## src/rtl/matrix_stream_loader.sv

```systemverilog
// Loads a row-major element stream into a HEIGHT x WIDTH buffer, holds the
// completed frame for a consumer and serves it through a registered read port.
module matrix_stream_loader #(
  parameter int DATA_W = 8,
  parameter int WIDTH  = 3,
  parameter int HEIGHT = 3,
  parameter int ROW_W  = (HEIGHT > 1) ? $clog2(HEIGHT) : 1,
  parameter int COL_W  = (WIDTH > 1) ? $clog2(WIDTH) : 1
) (
  input  logic              clk,
  input  logic              rst,
  input  logic              in_valid,
  output logic              in_ready,
  input  logic [DATA_W-1:0] in_data,
  input  logic              in_last,
  output logic              full,
  output logic              frame_done,
  output logic              err,
  input  logic [ROW_W-1:0]  rd_row,
  input  logic [COL_W-1:0]  rd_col,
  output logic [DATA_W-1:0] rd_data,
  input  logic              frame_release
);

  // state  | meaning
  // S_LOAD | accepting elements into the buffer
  // S_HOLD | complete frame held until the consumer releases it
  typedef enum logic {S_LOAD, S_HOLD} state_t;

  localparam logic [ROW_W-1:0] ROW_LAST = ROW_W'(HEIGHT - 1);
  localparam logic [COL_W-1:0] COL_LAST = COL_W'(WIDTH - 1);
  localparam logic [ROW_W:0]   ROW_CNT  = (ROW_W + 1)'(HEIGHT);
  localparam logic [COL_W:0]   COL_CNT  = (COL_W + 1)'(WIDTH);

  state_t state, state_nxt;
  logic [ROW_W-1:0] row;
  logic [COL_W-1:0] col;
  logic [DATA_W-1:0] mem [HEIGHT][WIDTH];
  logic xfer, is_final, rd_in_range;

  assign xfer        = in_valid && in_ready;
  assign is_final    = (row == ROW_LAST) && (col == COL_LAST);
  assign rd_in_range = ({1'b0, rd_row} < ROW_CNT) && ({1'b0, rd_col} < COL_CNT);

  always_ff @(posedge clk) begin
    if (rst) state <= S_LOAD;
    else     state <= state_nxt;
  end

  always_comb begin
    state_nxt = state;
    case (state)
      S_LOAD: if (xfer && is_final) state_nxt = S_HOLD;
      S_HOLD: if (frame_release)    state_nxt = S_LOAD;
      default: state_nxt = S_LOAD;
    endcase
  end

  always_comb begin
    in_ready = (state == S_LOAD);
    full     = (state == S_HOLD);
  end

  // An early in_last restarts the frame at [0][0], same as a completed frame.
  always_ff @(posedge clk) begin
    if (rst) begin
      row <= '0;
      col <= '0;
    end else if (xfer) begin
      if (is_final || in_last) begin
        row <= '0;
        col <= '0;
      end else if (col == COL_LAST) begin
        col <= '0;
        row <= row + ROW_W'(1);
      end else begin
        col <= col + COL_W'(1);
      end
    end
  end

  always_ff @(posedge clk) begin
    if (rst) begin
      frame_done <= 1'b0;
      err        <= 1'b0;
    end else begin
      frame_done <= xfer && is_final;
      if (state == S_HOLD && frame_release)
        err <= 1'b0;
      else if (xfer && (is_final ? !in_last : in_last))
        err <= 1'b1;
    end
  end

  always_ff @(posedge clk) begin
    if (xfer) mem[row][col] <= in_data;
  end

  // Reads sample the array before this edge's write lands, giving read-before-write.
  always_ff @(posedge clk) begin
    if (rst)              rd_data <= '0;
    else if (rd_in_range) rd_data <= mem[rd_row][rd_col];
    else                  rd_data <= '0;
  end

endmodule

```

## config.mk

```make
export PLATFORM = ihp-sg13g2
export DESIGN_NAME = matrix_stream_loader
export DESIGN_NICKNAME = d
export VERILOG_FILES = /design/src/rtl/matrix_stream_loader.sv
export SDC_FILE = /design/constraint.sdc
export NUM_CORES = 1
export LEC_CHECK = 0
export BUFFER_PORTS_ARGS = -buffer_cell sg13g2_buf_4
export CAP_MARGIN = 25
export CORE_MARGIN = 18
export CORE_UTILIZATION = 30
export CTS_CLUSTER_SIZE = 4
export DETAILED_ROUTE_END_ITERATION = 8
export PLACE_DENSITY = 0.53
export SETUP_SLACK_MARGIN = 0.05
export SYNTH_ARGS = -nofsm -noshare
export SYNTH_HDL_FRONTEND = slang
export SYNTH_SLANG_ARGS = --single-unit
```

## constraint.sdc

```tcl
create_clock -name clk -period 1.2 [get_ports clk]
set_clock_uncertainty 0.1 [all_clocks]
set_input_delay 0.12 -clock clk [delete_from_list [all_inputs] [get_ports clk]]
set_output_delay 0.12 -clock clk [all_outputs]
set_load 0.02 [all_outputs]
```

==> results_dict.tcl <==
set metrics [dict create \
    status "finished with violations" \
    violations "fanout limit" \
    ys_types 31 \
    grt_antenna_before_repair 0 \
    crit_fanout 6 \
    port-buffer-count 28 \
    slew_headroom_pct 91.3 \
    insertion_delay_ns 0.30 \
    fin_crit_sh_pct 92.9 \
    gr-usage-all-layers_pct 5.16 \
    synthXorXnorAreaFrac_pct 0.196 \
    cts_buffers 17 \
    cts_sinks 87 \
    synth_comb_area_leader "multiplexers" \
    root_buffer "buf_8" \
    ys_ff_latch 87 \
    whs_path_depth 5 \
    fill_cells 1492 \
    postRouteAntennaNets 0 \
    fmax_mhz 897 \
    arrival_ns 1.19 \
    synth_compound_area_share_pct 8.52 \
    drt_pass1_iterations 4 \
    synth_cells 339 \
    die_x_microns 193 \
    synth_area_sq_um 7400 \
    r2r_start "full" \
    grt_pass1_wl_microns 20800 \
    syn_to_final_growth_pct 31.7 \
    regArea_sq_um 4270 \
    vias_per_cell 5.44 \
    wire_per_inst_microns 26.4 \
    path_clk_slew_ns 0.03 \
    p_seq_share_pct 55.5 \
    synth_seq_area_share_pct 57.6 \
    tightest_slew_ns 0.218 \
    post-route-drc-count 0 \
    coreArea_sq_um 24300 \
    cts_tree "done" \
    hold_violations 0 \
    hp-class "in -> reg" \
    layout.nets 528 \
    yosys_warnings 1 \
    synth_mux_area_share_pct 19.6 \
    min_from "in_valid" \
    clk_path_buf_depth 2 \
    comb_power_share_pct 6.4 \
    drt-total-wl_microns 13700 \
    initial_core_util_pct 30.5 \
    rsz0062_at_grt "yes" \
    setup_viol 0 \
    io_pins 29 \
    place_worst_setup_slack_ns 0.0365 \
    start_kind "register" \
    finalWorstSetupSlack_ns 0.0847 \
    r2r_end "mem[2][13]" \
    min_to "frame_done" \
    n_tap_cell 0 \
    layout_min_cycle_time_ns 1.12 \
    grt_overflow 0 \
    avgSynthCellArea_sq_um 21.8 \
    grt_max_degree 17 \
    die_area_sq_um 37300 \
    grt_pass1_vias 3000 \
    yosys.area_share.simple_pct 10.4 \
    gp_congestion 0.484 \
    power_density_nw_per_um2 792 \
    n_antenna_cell 0 \
    cp_data_required_time_ns 1.28 \
    die_h_microns 193 \
    share_clk_of_total_power_pct 38.1 \
    internal-power_uw 6490 \
    end_kind "register" \
    multi_input_area_sq_um 2880 \
    peakVddDrop_uv 7790 \
    swShare_pct 15.9 \
    critPathKind "reg -> reg" \
    vias 2817 \
    drtIter0Drc 89 \
    dp_hpwl_microns 9940 \
    final.setup.tns_ns 0 \
    h-tree-depth 4 \
    p_leak_uw 0.970 \
    r2r_cells 5 \
    synth_ff_type "dfrbpq_1" \
    drv_fanout 1 \
    rows 41 \
    power.switching_uw 1230 \
    maxCapViolCount 0 \
    drive_gt1_share_pct 15.3 \
    rrSetupSlack_ns 0.08 \
    slew_violations 0 \
]
==> power by group through the flow <==
stage | sequential, uW | combinational, uW | clock, uW
after floorplan | 4300 | 312 | 0
after global placement | 4310 | 464 | 0
after detailed placement | 4320 | 466 | 0
after CTS | 4280 | 492 | 3000
after global routing | 4300 | 545 | 3110
final | 4280 | 492 | 2950
==> stage by stage <==
step	area, sq um	instances	util [%]	power, uW	hold WS (ns)
after global placement	8690	473	35.8	4780	0.206
after CTS	9650	509	39.8	7780	0.0277
after floorplan	8030	425	-	4610	0.0727
after global routing	9750	518	40.2	7950	0.0455
after detailed placement	8690	473	35.8	4780	0.208
final	9750	518	40.2	7720	0.0274
==> registers in the layout (all words and copies together) (netlist names) <==
register / cells
row: 2
rd_data: 8
frame_done: 1
mem: 72
err: 1
col: 2
full: 1
==> worst max-delay path: stages, from the launching register on <==
cell      delay (ns)
dfrbpq_2        0.19
nor2b_2         0.11
nand2_2         0.10
nor4_2          0.20
buf_8           0.14
mux2_1          0.16
==> what timing repair did <==
action / CTS / global route
setup buffers: 0 / 9
hold buffers: 10 / 0
endpoints found under the setup margin: 8 / 52
resized for setup: 1 / 7
hold endpoints to repair: 19 / 0
pin swaps: 0 / 2
==> worst max-delay path by stage <==
stage,start,end,slack (ns),depth (start not counted)
after global routing,full,mem[2][14],0.01,5
after detailed placement,in_valid,mem[1][4],0.04,6
after global placement,col[1],mem[0][4],0.05,4
after CTS,full,mem[2][23],0.04,5
after floorplan,full,mem[0][0],0.004,3
final,full,mem[2][13],0.08,5
==> final cells by class <==
type | instances | area share, %
clock buffers | 17 | 7.69
clock inverters | 9 | 0.503
inverters | 2 | 0.112
multi-input cells | 223 | 29.5
flip-flops and latches | 87 | 43.8
tie cells | 87 | 6.48
repair buffers | 93 | 11.9
==> layout by cell type (no fill, tap or decap), drive strengths merged <==
cell type / count
buf: 100
tiehi: 87
dfrbpq: 87
mux2: 80
nand2b: 38
o21ai: 34
nor2: 15
a21oi: 12
inv: 11
a21o: 10
dlygate4sd3: 10
a22oi: 8
nor4: 6
nand2: 4
nor2b: 4
nand3b: 3
and2: 2
nor3: 2
or3: 2
and4: 1
nand3: 1
xnor2: 1
==> logic make-up after synthesis <==
logic type | count (synthesis)
mux | 80
buf+inv | 28
other cells | 1
simple gates | 78
xor+xnor | 1
flops | 87
compound gates | 64
==> synthesized netlist by cell type (2+ instances only) <==
master | number | area [sq um]
and2_1 | 2 | 18.1
nand2_1 | 3 | 21.8
nand2b_1 | 37 | 336
nor2_1 | 14 | 102
nand3b_1 | 3 | 38.1
a21oi_1 | 12 | 109
dfrbpq_1 | 87 | 4260
inv_1 | 2 | 10.9
buf_1 | 19 | 138
mux2_1 | 80 | 1450
o21ai_1 | 34 | 308
nor3_1 | 2 | 18.1
nor4_2 | 4 | 87.1
a22oi_1 | 8 | 86.8
buf_2 | 4 | 36.3
nor2b_1 | 3 | 27.2
a21o_1 | 10 | 127
nor4_1 | 2 | 21.8
==> metal layers <==
metal | GRT usage (%) | vias up | routed length, microns | part of all wire [%]
Metal1 | - | 1522 | - | -
Metal2 | 12.3 | 1271 | 7340 | 54
Metal3 | 8.73 | 24 | 6230 | 46
Metal4 | 0 | 0 | 120 | 0.88
Metal5 | 0 | - | 0 | 0
Power figures use the tool's default switching activity.
